`config.mk`:
```
export PLATFORM = asap7
export DESIGN_NAME = aer_rx_fifo_flat
export DESIGN_NICKNAME = d
export VERILOG_FILES = /design/src/rtl/aer_rx_fifo_if.sv /design/src/rtl/aer_rx_fifo.sv /design/src/flat_wrapper.sv
export SDC_FILE = /design/constraint.sdc
export NUM_CORES = 1
export LEC_CHECK = 0
export ABC_AREA = 0
export BUFFER_PORTS_ARGS = -buffer_cell BUFx2_ASAP7_75t_R
export CORE_MARGIN = 1
export CORE_UTILIZATION = 55
export CORNER = TC
export CTS_CLUSTER_DIAMETER = 40
export DETAILED_ROUTE_END_ITERATION = 16
export PLACE_DENSITY = 0.76
export SLEW_MARGIN = 40
export SYNTH_ARGS = -nofsm -noshare
export SYNTH_HDL_FRONTEND = slang
export SYNTH_SLANG_ARGS = --single-unit
```
`constraint.sdc`:
```
# times in ps, capacitances in fF
create_clock -name CLK -period 655 [get_ports CLK]
set_clock_uncertainty 15 [all_clocks]
set_input_delay 65.5 -clock CLK [delete_from_list [all_inputs] [get_ports CLK]]
set_output_delay 65.5 -clock CLK [all_outputs]
set_load 2 [all_outputs]
```
`src/rtl/aer_rx_fifo_if.sv`:
```
// AER input link plus the valid/ready event stream toward the neuron core.
// The sender/core side is the master; the receiver FIFO is the slave.
interface aer_rx_fifo_if #(
   parameter int IMAGE_SIZE_BITS = 8
);
   logic [9:0]                 AERIN_ADDR;
   logic                       AERIN_REQ;
   logic                       AERIN_ACK;
   logic                       EVT_VALID;
   logic [IMAGE_SIZE_BITS-1:0] EVT_ADDR;
   logic                       EVT_READY;

   modport master (
      output AERIN_ADDR, AERIN_REQ, EVT_READY,
      input  AERIN_ACK, EVT_VALID, EVT_ADDR
   );

   modport slave (
      input  AERIN_ADDR, AERIN_REQ, EVT_READY,
      output AERIN_ACK, EVT_VALID, EVT_ADDR
   );
endinterface

```
`src/rtl/aer_rx_fifo.sv`:
```
// AER 4-phase receiver with address range check, feeding a first-word-fall-through
// event FIFO. ACK is withheld while the FIFO is full so no in-range event is lost.
module aer_rx_fifo #(
   parameter int IMAGE_SIZE      = 256,
   parameter int IMAGE_SIZE_BITS = $clog2(IMAGE_SIZE),
   parameter int FIFO_DEPTH      = 8,
   parameter int CNT_BITS        = 16
) (
   input  logic                        CLK,
   input  logic                        RST,
   input  logic                        CLEAR,
   aer_rx_fifo_if.slave                aer,
   output logic [$clog2(FIFO_DEPTH):0] FIFO_LEVEL,
   output logic [CNT_BITS-1:0]         EVT_CNT,
   output logic                        ERR_ADDR
);
   localparam int              PTR_W    = $clog2(FIFO_DEPTH);
   localparam logic [PTR_W:0]  FULL_LVL = (PTR_W+1)'(FIFO_DEPTH);
   localparam logic [10:0]     ADDR_LIM = 11'(IMAGE_SIZE);

   typedef enum logic {IDLE, ACK_HIGH} state_e;

   state_e                     state_q, state_d;
   logic                       ack_q, ack_d;
   logic                       err_q, err_d;
   logic [PTR_W-1:0]           wr_ptr_q, wr_ptr_d;
   logic [PTR_W-1:0]           rd_ptr_q, rd_ptr_d;
   logic [PTR_W:0]             level_q, level_d;
   logic [CNT_BITS-1:0]        cnt_q, cnt_d;
   logic [IMAGE_SIZE_BITS-1:0] mem_q [FIFO_DEPTH];
   logic [IMAGE_SIZE_BITS-1:0] mem_d [FIFO_DEPTH];
   logic                       in_range, full, accept, push, pop;

   always_comb begin
      in_range = ({1'b0, aer.AERIN_ADDR} < ADDR_LIM);
      // Full comes from the registered level, so a same-cycle pop cannot open a slot.
      full     = (level_q == FULL_LVL);
      accept   = (state_q == IDLE) && aer.AERIN_REQ && (!full || !in_range);
      push     = accept && in_range && !CLEAR;
      pop      = (level_q != '0) && aer.EVT_READY;

      state_d  = state_q;
      ack_d    = ack_q;
      case (state_q)
         IDLE: begin
            if (accept) begin
               state_d = ACK_HIGH;
               ack_d   = 1'b1;
            end
         end
         ACK_HIGH: begin
            if (!aer.AERIN_REQ) begin
               state_d = IDLE;
               ack_d   = 1'b0;
            end
         end
         default: begin
            state_d = IDLE;
            ack_d   = 1'b0;
         end
      endcase

      mem_d    = mem_q;
      wr_ptr_d = wr_ptr_q;
      rd_ptr_d = rd_ptr_q;
      level_d  = level_q;
      cnt_d    = cnt_q;
      err_d    = err_q;

      if (push) begin
         mem_d[wr_ptr_q] = aer.AERIN_ADDR[IMAGE_SIZE_BITS-1:0];
         wr_ptr_d        = wr_ptr_q + 1'b1;
         if (cnt_q != '1) cnt_d = cnt_q + 1'b1;
      end
      if (pop) rd_ptr_d = rd_ptr_q + 1'b1;
      if (push && !pop)      level_d = level_q + 1'b1;
      else if (!push && pop) level_d = level_q - 1'b1;
      if (accept && !in_range) err_d = 1'b1;

      // A flush leaves the handshake alone; an event accepted in this cycle is dropped.
      if (CLEAR) begin
         wr_ptr_d = '0;
         rd_ptr_d = '0;
         level_d  = '0;
         cnt_d    = '0;
         err_d    = 1'b0;
      end
   end

   always_ff @(posedge CLK) begin
      if (RST) begin
         state_q  <= IDLE;
         ack_q    <= 1'b0;
         err_q    <= 1'b0;
         wr_ptr_q <= '0;
         rd_ptr_q <= '0;
         level_q  <= '0;
         cnt_q    <= '0;
      end else begin
         state_q  <= state_d;
         ack_q    <= ack_d;
         err_q    <= err_d;
         wr_ptr_q <= wr_ptr_d;
         rd_ptr_q <= rd_ptr_d;
         level_q  <= level_d;
         cnt_q    <= cnt_d;
      end
   end

   always_ff @(posedge CLK) begin
      mem_q <= mem_d;
   end

   assign aer.AERIN_ACK = ack_q;
   assign aer.EVT_VALID = (level_q != '0);
   assign aer.EVT_ADDR  = (level_q != '0) ? mem_q[rd_ptr_q] : '0;
   assign FIFO_LEVEL    = level_q;
   assign EVT_CNT       = cnt_q;
   assign ERR_ADDR      = err_q;
endmodule
```
`src/flat_wrapper.sv`:
```
// flat-port wrapper written by rule: the top's interface ports become plain ports
module aer_rx_fifo_flat 
#(
   parameter int IMAGE_SIZE      = 256,
   parameter int IMAGE_SIZE_BITS = $clog2(IMAGE_SIZE),
   parameter int FIFO_DEPTH      = 8,
   parameter int CNT_BITS        = 16
)
  (CLK, RST, CLEAR, FIFO_LEVEL, EVT_CNT, ERR_ADDR, aer_AERIN_ADDR, aer_AERIN_REQ, aer_EVT_READY, aer_AERIN_ACK, aer_EVT_VALID, aer_EVT_ADDR);
  aer_rx_fifo_if #(.IMAGE_SIZE_BITS(IMAGE_SIZE_BITS)) aer_i ();
  input  logic CLK;
  input  logic RST;
  input  logic CLEAR;
  output logic [$clog2(FIFO_DEPTH):0] FIFO_LEVEL;
  output logic [CNT_BITS-1:0] EVT_CNT;
  output logic ERR_ADDR;
  input wire logic [$bits(aer_i.AERIN_ADDR)-1:0] aer_AERIN_ADDR;
  input wire logic [$bits(aer_i.AERIN_REQ)-1:0] aer_AERIN_REQ;
  input wire logic [$bits(aer_i.EVT_READY)-1:0] aer_EVT_READY;
  output wire logic [$bits(aer_i.AERIN_ACK)-1:0] aer_AERIN_ACK;
  output wire logic [$bits(aer_i.EVT_VALID)-1:0] aer_EVT_VALID;
  output wire logic [$bits(aer_i.EVT_ADDR)-1:0] aer_EVT_ADDR;
  assign aer_i.AERIN_ADDR = aer_AERIN_ADDR;
  assign aer_i.AERIN_REQ = aer_AERIN_REQ;
  assign aer_i.EVT_READY = aer_EVT_READY;
  assign aer_AERIN_ACK = aer_i.AERIN_ACK;
  assign aer_EVT_VALID = aer_i.EVT_VALID;
  assign aer_EVT_ADDR = aer_i.EVT_ADDR;
  aer_rx_fifo #(.IMAGE_SIZE(IMAGE_SIZE), .IMAGE_SIZE_BITS(IMAGE_SIZE_BITS), .FIFO_DEPTH(FIFO_DEPTH), .CNT_BITS(CNT_BITS)) u_core (.CLK(CLK), .RST(RST), .CLEAR(CLEAR), .aer(aer_i), .FIFO_LEVEL(FIFO_LEVEL), .EVT_CNT(EVT_CNT), .ERR_ADDR(ERR_ADDR));
endmodule
```
== Yosys cells after proc, flatten, opt, wreduce, memory -nomap -nowiden ==
Cells that the tools add are included.
Operators by class
  add/sub/neg operators: 5
  mux-type cells: 15
  equality and inequality tests: 4
  reductions and logical operators: 20
  bitwise operators: 3
  magnitude comparators: 4
Operators with widths (number)
  64-bit bitwise mux: 1
  8-bit 2-to-1 mux: 4
  8-bit binary-select mux with 3-bit select: 1
  8-bit demux with 3-bit select: 1
  16-bit by 1-bit adder with 16-bit output (second input constant): 1
  16-bit inequality test (second input constant): 1
  10-bit by 9-bit < comparator with 1-bit output (second input constant): 1
  1-bit logical AND: 9
  4-bit greater-or-equal comparator (second input constant): 2
  4-bit 2-to-1 mux: 2
  3-bit NOT with 4-bit output: 2
  3-bit by 1-bit adder with 3-bit output (second input constant): 2
  1-bit zero test: 5
  4-bit by 1-bit adder with 4-bit output (second input constant): 1
  4-bit == test (second input constant): 1
  4-bit by 1-bit < comparator with 1-bit output (second input constant): 1
  1-bit 2-to-1 mux: 4
  1-bit case mux with 2 select lines: 2
  2-bit AND reduction: 2
  4-bit nonzero test: 1
  4-bit by 1-bit subtractor with 4-bit output (second input constant): 1
  2-bit by 1-bit inequality test with 1-bit output (second input constant): 1
  2-bit inequality test (second input constant): 1
  2-bit nonzero test: 1
  3 further kinds: 3
Storage, ports and cells
  flip-flop bits (word level): 93
  output and inout port bits: 31
  word-level logic and storage cells: 66
  input port bits: 15

== Logic depth before layout (Yosys ltp) ==
Gate-level depths: netlist (run 1).
  word-level depth: 10
  depth in mapped cells: 10
  gate-level depth less buffers: 8

== Worst setup path after synthesis (run 1) ==
OpenSTA, ideal clock, no wires.
  kind: register -> register
  from: register u_core.level_q[2] (netlist: u_core.FIFO_LEVEL[2])
  to: register u_core.level_q[2] (netlist: u_core.FIFO_LEVEL[2])
  path buffers: 2
  stages on the path, launching flop included: 10
  clock period less this slack: 354.5 ps
  setup time: 21.1 ps
  data arrival time: 318.3 ps
  required time: 618.9 ps
  path slack: 300.5 ps
  cell sequence: DFFHQNx1 -> AND3x1 -> AND3x1 -> BUFx2 -> OR3x1 -> BUFx2 -> FAx1 -> OA211x2 -> OR3x1 -> AOI21x1
On the way
  longest elaborated chain between the ends: 9
  elaborated cells between the ends (all ways): 17
  those cells by class: add/sub (2); eq/ne (1); mux (2); reduce/logical (12)
RTL lines
  start: declaration: line aer_rx_fifo.sv:28  | logic [PTR_W:0] level_q, level_d;
  start signal: assignment: line aer_rx_fifo.sv:105  | level_q <= level_d;
  4-bit == test: line aer_rx_fifo.sv:37  | full = (level_q == FULL_LVL);
  1-bit zero test: line aer_rx_fifo.sv:38  | accept = (state_q == IDLE) && aer.AERIN_REQ && (!full || !in_range);
  1-bit logical OR: line aer_rx_fifo.sv:38
  1-bit logical AND: line aer_rx_fifo.sv:38
  1-bit logical AND (2 in a row): line aer_rx_fifo.sv:39  | push = accept && in_range && !CLEAR;
  1-bit zero test: line aer_rx_fifo.sv:77  | else if (!push && pop) level_d = level_q - 1'b1;
  1-bit logical AND: line aer_rx_fifo.sv:77
  2-bit nonzero test (no line)
Several ways; a longest one is shown, not always the timed one. The select of a mux whose other input is x is not followed.
A chain may end at the register's enable or synchronous reset.

== Worst setup path after layout (run 1) ==
  from: register u_core.rd_ptr_q[1]
  to: output port aer_EVT_ADDR[6]
On the way
  longest elaborated chain between the ends: 5
RTL lines
  start: declaration: line aer_rx_fifo.sv:27  | logic [PTR_W-1:0] rd_ptr_q, rd_ptr_d;
  start signal: assignment: line aer_rx_fifo.sv:104  | rd_ptr_q <= rd_ptr_d;
  3-bit NOT with 4-bit output (implied by the code): line aer_rx_fifo.sv:116  | assign aer.EVT_ADDR = (level_q != '0) ? mem_q[rd_ptr_q] : '0;
  8-bit binary-select mux with 3-bit select: line aer_rx_fifo.sv:116
  8-bit 2-to-1 mux (implied by the code) (2 in a row): line aer_rx_fifo.sv:116
  8-bit 2-to-1 mux: line aer_rx_fifo.sv:116
  end: declaration: line flat_wrapper.sv:22  | output wire logic [$bits(aer_i.EVT_ADDR)-1:0] aer_EVT_ADDR;
Every way passes these cells. The select of a mux whose other input is x is not followed.

==> results of run 1 <==
-- cell families after synthesis --
group / share of synthesized area, %
buf+inv: 8.720
compound gates: 21.08
flops: 40.75
fa+ha+maj: 0.3067
xor+xnor: 0.9641
simple gates: 28.18
-- power by group through the flow --
| stage | Clock, uW | Sequential [uW] | Combinational [uW] |
|---|---|---|---|
| after floorplan | 0 | 184 | 26.4 |
| after global placement | 0 | 185 | 31.9 |
| after detailed placement | 0 | 186 | 32.4 |
| after CTS | 125 | 178 | 32.5 |
| after global routing | 129 | 178 | 35.2 |
| final | 125 | 178 | 33.6 |
-- state kept, by name, indices dropped and copies added (netlist names) --
name                  cells
u_core.ERR_ADDR           1
u_core.EVT_CNT           16
u_core.FIFO_LEVEL         4
u_core.aer.AERIN_ACK      1
u_core.mem_q             64
u_core.rd_ptr_q           3
u_core.state_q            1
u_core.wr_ptr_q           3
-- how the worst max path moves through the flow --
stage / startpoint / slack [ps] / depth (start not counted) / end
after floorplan: u_core.FIFO_LEVEL[2] / 301 / 9 / u_core.FIFO_LEVEL[2]
after global placement: u_core.rd_ptr_q[0] / 239 / 6 / aer_EVT_ADDR[1]
after detailed placement: u_core.rd_ptr_q[1] / 248 / 5 / aer_EVT_ADDR[6]
after CTS: u_core.rd_ptr_q[1] / 173 / 5 / aer_EVT_ADDR[6]
after global routing: u_core.rd_ptr_q[1] / 160 / 5 / aer_EVT_ADDR[5]
final: u_core.rd_ptr_q[1] / 174 / 5 / aer_EVT_ADDR[6]
-- final cells by class --
class | count | share of cell area [%]
clock buffers | 13 | 2.917
flip-flops and latches | 93 | 37.46
multi-input cells | 338 | 46.39
inverters | 69 | 4.184
well taps | 80 | 3.219
repair buffers | 48 | 5.532
clock inverters | 3 | 0.3018
-- placed cells by master (no fill, tap or decap), drive strengths merged --
| cell | synthesis | layout |
|---|---|---|
| OR4 | 10 | 10 |
| NOR2 | 8 | 8 |
| INV | 69 | 72 |
| AO22 | 1 | 1 |
| OAI21 | 6 | 6 |
| AND4 | 5 | 5 |
| NOR3 | 1 | 1 |
| OR3 | 32 | 32 |
| AOI21 | 3 | 3 |
| NAND3 | 3 | 3 |
| AND2 | 9 | 9 |
| OR5 | 8 | 8 |
| AO32 | 1 | 1 |
| NAND2 | 102 | 102 |
| OA211 | 40 | 40 |
| AO21 | 12 | 12 |
| AND3 | 17 | 17 |
| BUF | 34 | 61 |
| XNOR2 | 4 | 4 |
| FA | 1 | 1 |
| OA21 | 67 | 67 |
| AOI211 | 1 | 1 |
| AND5 | 3 | 3 |
| OR2 | 4 | 4 |
| DFFHQN | 93 | 93 |
-- per-stage QoR --
stage | total power (uW) | worst slack [ps]
after floorplan | 210.8 | 300.5
after global placement | 217.4 | 238.9
after detailed placement | 217.9 | 248.5
after CTS | 335.7 | 172.8
after global routing | 342.6 | 159.7
final | 336.0 | 174.4
-- metal layers --
layer / vias to the layer above / share of wire, %
M7: - / 0
M6: 0 / 0
M5: 0 / 2.6
M4: 28 / 8.4
M3: 213 / 50
M2: 2505 / 39
M1: 1840 / -
-- worst max-delay path, stage by stage, from the launching register on --
cell,delay (ps)
DFFHQNx1,111
INVx1,80
OA211x2,69
OR3x1,30
AND3x1,19
BUFx2,23
==> metrics, run 1 <==
fin cells=about 640; cell count after synthesis=534; Port Buffers=45; # diodes=0; register area share after synthesis=40.75%; WHS=12.05 ps; post-route minimum period=around 480 ps; Post-CTS Resized=0; cts bufs inserted=9; dpl hpwl=815.6 um; Post-CTS Setup Inserts=0; largest net degree at the start of global routing=65; Detail Route Antenna Nets=0; Worst-Skew Late Latency=66 ps; Slew HR=47.74%; Clk network pwr share=a little under two fifths; Max Root-Sink Buffers=2; Mapped Area=66.54 sq um; Storage cell area=about 27 sq um; Placed Cells=626; sw frac=a little under a quarter; GRT M2 Usage=20.32%; Ports=46; root buffer cell=BUFx4; routed wl M4=102 um; worst reg2reg path depth=7; Hold Path Stages=3; ys flop type=DFFHQNx1; critical path type=flip-flop to output pin; P_sw=77.31 uW; clock sink count=just over 90; total grt overflow=0; Clk pin slew, worst setup/hold paths=29 ps; M3 Usage GRT=18.45%; full die area=169.0 sq um; setup TNS=0 ps; Post-DP Area=69.50 sq um; Async SR Flop Fraction=0%; M2 wire length=477 um; Worst VDD drop=approximately 2.8 mV; most common cell in the netlist=NAND2x1; reg2reg setup slack=about 280 ps; TritonCTS clock tree=built; Achievable Freq=2081 MHz; wire per inst=1.896 um; Cell variety after synth=33; via count=4586; area of the multi-input gates=between 30 and 40 sq um; HP Class=primary input to flip-flop; Core Region=118.4 sq um; crit-path max FO=19; die height=13.00 um; Detailed Route Iter0 Violations=86; Final Slew Violations=0; syn nets=550; top cells by area, synth=DFFHQNx1, NAND2x1, OA21x2; Final Util=between 60 and 70%; #FFs+latches synth=between 90 and 100; gpl congestion=approximately 0.53; first drt pass iteration count=4; Via density=7.121; WP data required=about 570 ps; share of the synthesized area in the top cell type=40.75%; Max-cap violations=0; post-route cell area=72.48 sq um; worst r2r src=u_core.FIFO_LEVEL[2]; worst-margin pin slew=about 170 ps; P_leak=about 0.073 uW; grt peak-use layer=M2; leading area contributor after synthesis=DFFHQNx1; DRC viols=0; endpoints failing hold=0; Final nets=575; Syn-to-layout area delta=8.918%; H-tree depth=3; GR Util All Layers=9.013%; Worst R2R End=u_core.FIFO_LEVEL[2]; setup violators final=0; Period Utilization, post-route=73.37%; chip width=13.00 um; crit path launch type=flip-flop; fillers=approximately 650; layout cell share with drive strength beyond 1=34.93%; Initial Utilization=56.21%; Worst Hold Endpoint=u_core.aer.AERIN_ACK; sequential cell fraction of total power=52.9%; Gate power share=10.0%; drt total wl=1221 um; PD cells=4635 nW/um^2; row count=40; CP Capture Type=output pin; CP arrival=400 ps; M3 Wirelength=608 um; HP Start=RST; status=finished, final reports clean; vias in the first global route=4330; Synth top cells by count=NAND2x1, DFFHQNx1, INVx1; M4 Resource Use GR=2.345%; Int Power=258.6 uW; syn_area_per_cell=0.1246 sq um; RSZ-0062 raised after global routing=false; CTS Hold Buffers Added=0; total number of yosys warnings=1; first-pass GRT wire length=1969 um
No activity file was read; power rests on OpenSTA's default activity.
==> run 2: changes to the inputs <==
--- a/config.mk
+++ b/config.mk
@@ -5,14 +5,14 @@
 export SDC_FILE = /design/constraint.sdc
 export NUM_CORES = 1
 export LEC_CHECK = 0
-export ABC_AREA = 0
+export ABC_AREA = 1
 export BUFFER_PORTS_ARGS = -buffer_cell BUFx2_ASAP7_75t_R
 export CORE_MARGIN = 1
-export CORE_UTILIZATION = 55
+export CORE_UTILIZATION = 54
 export CORNER = TC
 export CTS_CLUSTER_DIAMETER = 40
 export DETAILED_ROUTE_END_ITERATION = 16
-export PLACE_DENSITY = 0.76
+export PLACE_DENSITY = 0.78
 export SLEW_MARGIN = 40
 export SYNTH_ARGS = -nofsm -noshare
 export SYNTH_HDL_FRONTEND = slang
==> constraint.sdc (replaced) <==
# times in ps, capacitances in fF
create_clock -name CLK -period 430 [get_ports CLK]
set_clock_uncertainty 15 [all_clocks]
set_input_delay 43 -clock CLK [delete_from_list [all_inputs] [get_ports CLK]]
set_output_delay 43 -clock CLK [all_outputs]
set_load 2 [all_outputs]
==> metrics, run 2 <==
clock sink count=93 (unchanged); full die area=172.9 sq um (+2.4%); Final nets=579 (+0.70%); Max Root-Sink Buffers=2 (unchanged); crit-path max FO=10 (-9); HP Start=aer_AERIN_ADDR[6]; Period Utilization, post-route=a little over nine tenths; drt total wl=1236 um (+1.2%); WHS=7.313 ps (-4.733 ps); WP data required=372 ps (-203 ps); PD cells=6696 nW/um^2 (+44%); post-route minimum period=403.3 ps; DRC viols=0 (unchanged); Worst-Skew Late Latency=67 ps (+2 ps); HP Class=primary input to flip-flop; CP cell instances=INVx1 -> NAND2x1 -> BUFx3 -> OA211x2 -> AOI221x1 -> BUFx2; RSZ-0062 raised after global routing=false; commonest cells after routing, fill and taps aside=DFFHQNx1, OA21x2, NAND2x1; most common cell in the netlist=DFFHQNx1; leading area contributor after synthesis=DFFHQNx1; commonest non-fill, non-tap cell in the layout=DFFHQNx1; reg2reg setup slack=49 ps (-234 ps); top cells by area, synth=DFFHQNx1, OA21x2, NAND2x1; worst reg2reg path depth=8 (+1); worst-margin pin slew=146.1 ps (-21.16 ps); CTS Hold Buffers Added=12 (+12); crit path launch type=flip-flop; critical path's slowest cell=DFFHQNx1; first-pass GRT wire length=2003 um (+1.7%); Post-CTS Setup Inserts=0 (unchanged); Worst VDD drop=4.809 mV (+69%); via count=4472 (-2.5%); largest register by flop count=u_core.mem_q; share of the synthesized area in the top cell type=40.38% (-0.37 points); # diodes=0 (unchanged); Slew HR=54.35% (+6.6 points); Core Region=123.1 sq um (+4.0%); Worst R2R End=u_core.mem_q[40]; chip width=13.15 um (+1.2%); Ports=46 (unchanged); fillers=602 (-8.0%); dpl hpwl=867.1 um (+6.3%); gpl congestion=0.5456 (+3.4%); Synth top cells by count=DFFHQNx1, OA21x2, NAND2x1; TritonCTS clock tree=built; total number of yosys warnings=1 (unchanged); die height=13.15 um (+1.2%); P_leak=0.07206 uW (-1.3%); largest net degree at the start of global routing=24 (-63%); worst r2r src=u_core.FIFO_LEVEL[3]; Clk pin slew, worst setup/hold paths=32 ps (+3 ps); setup TNS=0 ps (unchanged); Post-CTS Resized=0 (unchanged); Max-cap violations=0 (unchanged); syn_area_per_cell=0.1319 sq um (+5.9%); status=finished, final reports clean; Cell variety after synth=34 (+3.0%); total grt overflow=0 (unchanged); ys flop type=DFFHQNx1; GR Util All Layers=8.871% (-0.14 points); CP Capture Type=output pin; Via density=6.880 (-3.4%); Detail Route Antenna Nets=0 (unchanged); Mapped Area=67.16 sq um (+0.92%); Worst Hold Endpoint=u_core.mem_q[6]; max incr delay on CP=59 ps (-52 ps); #FFs+latches synth=93 (unchanged); setup violators final=0 (unchanged); Initial Utilization=54.53% (-1.7 points); critical path type=flip-flop to output pin; CP arrival=345 ps (-55 ps); row count=41 (+2.5%); cell count after synthesis=509 (-4.7%); number of flip-flops in the largest register=64 (unchanged); endpoints failing hold=0 (unchanged); register area share after synthesis=40.38% (-0.37 points); syn nets=525 (-4.5%); Achievable Freq=2480 MHz; Detailed Route Iter0 Violations=94 (+9.3%); Hold Path Stages=3 (unchanged); first drt pass iteration count=4 (unchanged); root buffer cell=BUFx4; Syn-to-layout area delta=10.73%; Async SR Flop Fraction=0% (unchanged); vias in the first global route=4195 (-3.1%); H-tree depth=3 (unchanged); cts bufs inserted=9 (unchanged); layout cell share with drive strength beyond 1=33.98% (-0.95 points); wire per inst=1.902 um (+0.29%); Port Buffers=45 (unchanged); Final Slew Violations=0 (unchanged)
[run 2: changes by cell type after synthesis, sizes merged, moves of 8 or more]
| cell | before | now |
|---|---|---|
| OR4 | 10 | 1 |
| NOR2 | 8 | 54 |
| OA211 | 40 | 10 |
| INV | 69 | 45 |
| OR5 | 8 | 0 |
| AO21 | 12 | 63 |
| AND3 | 17 | 8 |
| OR3 | 32 | 12 |
| NAND2 | 102 | 68 |
| AOI21 | 3 | 14 |
[run 2: through the flow]
| step | cells | power [uW] | instance area [sq um] | utilization (%) | worst slack (ps) |
|---|---|---|---|---|---|
| after floorplan | 509 | 323.5 | 67.16 | - | 94.41 |
| after global placement | 622 | 337.8 | 71.30 | 57.90 | 60.93 |
| after detailed placement | 622 | 338.3 | 71.30 | 57.90 | 51.46 |
| after CTS | 650 | 499.4 | 74.36 | 60.38 | 27.22 |
| after global routing | 650 | 510.3 | 74.36 | 60.38 | 12.56 |
| final | 650 | 497.9 | 74.36 | 60.38 | 26.71 |
[run 2: how the worst max path moves through the flow]
stage               depth (start not counted)                   end            startpoint
finish                                      6       aer_EVT_ADDR[5]    u_core.rd_ptr_q[1]
detailed placement                         11      u_core.mem_q[43]     aer_AERIN_ADDR[9]
floorplan                                  10  u_core.FIFO_LEVEL[2]  u_core.FIFO_LEVEL[0]
global placement                           11      u_core.mem_q[42]     aer_AERIN_ADDR[9]
CTS                                         6       aer_EVT_ADDR[5]    u_core.rd_ptr_q[1]
global route                                6       aer_EVT_ADDR[5]    u_core.rd_ptr_q[1]
[run 2: layer usage]
metal | routed length [um] | track usage, %
M7 | 0 | 0
M6 | 0 | 0
M5 | 26 | 2.614
M4 | 99 | 2.203
M3 | 625 | 18.04
M2 | 485 | 20.30
[run 2: worst max-delay path: cells and delay by family (launching register included)]
family | cells | cell delay, ps
flip-flops | 1 | 59
AND/OR/NAND/NOR | 1 | 57
AO/OA/AOI/OAI | 2 | 50
buffers and inverters | 3 | 111
[run 2: report_power, final]
group / internal (uW) / switching [uW] / total (uW)
logic: 28.8 / 30.1 / 58.9
registers: 265 / 5.22 / 270
clock network: 70.1 / 98.8 / 169
[run 2: cells by family after synthesis]
logic type / after synthesis / synth area share [%]
and+or+nand+nor: 162 / 23.12
AOI/OAI and AO/OA: 174 / 27.33
DFF: 93 / 40.38
adders and majority gates: 1 / 0.3040
xor gates and xnor gates: 7 / 1.672
buffers and inverters: 72 / 7.186
[run 2: final cells by class]
class | count | area, sq um | share of cell area [%]
flip-flops and latches | 93 | 27.12 | 36.47
inverters | 45 | 2.041 | 2.745
well taps | 82 | 2.391 | 3.216
multi-input cells | 344 | 35.21 | 47.35
clock inverters | 6 | 0.8311 | 1.118
clock buffers | 10 | 1.356 | 1.824
repair buffers | 70 | 5.409 | 7.275
==> run 3: changes to the inputs <==
--- a/config.mk
+++ b/config.mk
@@ -12,7 +12,7 @@
 export CORNER = TC
 export CTS_CLUSTER_DIAMETER = 40
 export DETAILED_ROUTE_END_ITERATION = 16
-export PLACE_DENSITY = 0.78
+export PLACE_DENSITY = 0.79
 export SLEW_MARGIN = 40
 export SYNTH_ARGS = -nofsm -noshare
 export SYNTH_HDL_FRONTEND = slang
==> metrics, run 3 (same netlist as run 2, synthesis figures left out) <==
layout cell share with drive strength beyond 1=33.75% (-0.23 points); Max-cap violations=0 (unchanged); Final Slew Violations=0 (unchanged); WP data required=372 ps (about the same); CP Launch Point=u_core.rd_ptr_q[0]; Worst-Skew Late Latency=66 ps (about the same); setup TNS=0 ps (unchanged); Worst VDD drop=5.119 mV (+6.5%); Initial Utilization=54.53% (unchanged); endpoints failing hold=0 (unchanged); worst-margin pin slew=155.8 ps (+9.681 ps); TritonCTS clock tree=built; PD cells=6869 nW/um^2 (+2.6%); CP arrival=348 ps (+3 ps); largest net degree at the start of global routing=24 (unchanged); setup violators final=0 (unchanged); Syn-to-layout area delta=10.31%; Final nets=577 (-0.35%); P_leak=0.07163 uW (-0.59%); wire per inst=1.869 um (-1.7%); commonest cells after routing, fill and taps aside=DFFHQNx1, OA21x2, NAND2x1; first-pass GRT wire length=2006 um (+0.15%); chip width=13.15 um (unchanged); RSZ-0062 raised after global routing=false; Achievable Freq=2464 MHz (-0.63%); Final Util=60.16% (-0.22 points); HP Class=primary input to flip-flop; WHS=9.751 ps (+2.438 ps); CP Capture Type=output pin; Clk pin slew, worst setup/hold paths=28 ps (-5 ps); vias in the first global route=4302 (+2.6%); Post-CTS Setup Inserts=0 (unchanged); DRC viols=0 (unchanged); via count=4483 (+0.25%); fillers=631 (+4.8%); Detailed Route Iter0 Violations=60 (-36%); dpl hpwl=854.3 um (-1.5%); Placed Cells=620 (-0.32%); Detail Route Antenna Nets=0 (unchanged); first drt pass iteration count=4 (unchanged); status=finished, final reports clean; full die area=172.9 sq um (unchanged); cts bufs inserted=9 (unchanged); # diodes=0 (unchanged); largest register by flop count=u_core.mem_q; Slew HR=51.33% (-3.0 points); Via density=6.918 (+0.56%); H-tree depth=3 (unchanged); number of flip-flops in the largest register=64 (unchanged); Hold Path Stages=3 (unchanged); die height=13.15 um (unchanged); CP Capture Point=aer_EVT_ADDR[2]; worst reg2reg path depth=8 (unchanged); clock sink count=93 (unchanged); crit path launch type=flip-flop; gpl congestion=0.5585 (+2.4%); Worst R2R End=u_core.mem_q[47]; Period Utilization, post-route=94.38% (+0.59 points); worst r2r src=u_core.FIFO_LEVEL[3]; crit-path max FO=23 (+13); drt total wl=1211 um (-2.0%); row count=41 (unchanged); root buffer cell=BUFx4; Ports=46 (unchanged); total grt overflow=0 (unchanged); post-route minimum period=405.8 ps (+2.550 ps); Max Root-Sink Buffers=2 (unchanged); critical path type=flip-flop to output pin; fin cells=648 (-0.31%); commonest non-fill, non-tap cell in the layout=DFFHQNx1; Port Buffers=45 (unchanged); GR Util All Layers=8.862% (about the same); Tot Pwr=508.9 uW (+2.2%); reg2reg setup slack=56 ps (+7 ps); Core Region=123.1 sq um (unchanged)
==> run 3: cell count changes in the layout (fill, tap and decap cells not counted) <==
cell / before / now
BUFx24: 1 / 2
CKINVDCx5p33: 1 / 0
INVx6: 2 / 1
BUFx2: 57 / 59
INVx5: 2 / 0
BUFx6f: 2 / 0
INVx3: 2 / 3
==> run 3: area by class of cell <==
cell class / instances / area [sq um] / area share [%]
tap: 82 / 2.391 / 3.228
clock buffer: 13 / 1.939 / 2.618
multi-input combinational: 344 / 35.21 / 47.53
sequential: 93 / 27.12 / 36.61
inverter: 45 / 2.041 / 2.755
clock inverter: 3 / 0.2624 / 0.3543
timing repair buffer: 68 / 5.118 / 6.908
==> run 3: how the worst min path moves through the flow <==
stage	start	to	slack, ps
2_1_floorplan	RST	u_core.aer.AERIN_ACK	23
6_report	aer_AERIN_ADDR[5]	u_core.mem_q[53]	10
3_3_place_gp	RST	u_core.aer.AERIN_ACK	44
3_5_place_dp	RST	u_core.aer.AERIN_ACK	44
5_1_grt	aer_AERIN_ADDR[5]	u_core.mem_q[53]	6
4_1_cts	aer_AERIN_ADDR[5]	u_core.mem_q[5]	8
==> run 3: per-layer routing <==
layer  share of wire, %  wire, um  global-route usage (%)  vias to the layer above
M1                    -         -                       -                     1792
M2                   39       476                   19.41                     2433
M3                   49       597                   18.33                      226
M4                  9.1       110                   2.544                       32
M5                  2.2        27                   2.850                        0
M6                    0         0                       0                        0
M7                    0         0                       0                        -
==> run 3: repair_timing <==
action,in CTS,in global routing
hold buffers,12,0
gates resized for setup,0,0
endpoints found under the setup margin,0,0
endpoints found under the hold margin,66,0
==> run 3: critical path: stages, from the launching register on <==
cell and delay [ps]:
DFFHQNx1 86, INVx1 25, BUFx3 43, OR3x1 38
OA211x2 37, AOI221x1 19, BUFx2 29
==> run 3: metrics by stage <==
step	worst slack [ps]	instance area, sq um
floorplan	94.41	67.16
global placement	61.34	71.00
detailed placement	55.96	71.00
CTS	23.58	74.08
global route	9.166	74.08
finish	24.16	74.08
==> run 3: power breakdown <==
group	leakage, uW	switching, uW	internal (uW)
Combinational	0.0486	29.8	28.7
Sequential	0.0200	5.28	265
Clock	0.00295	88.0	92.0
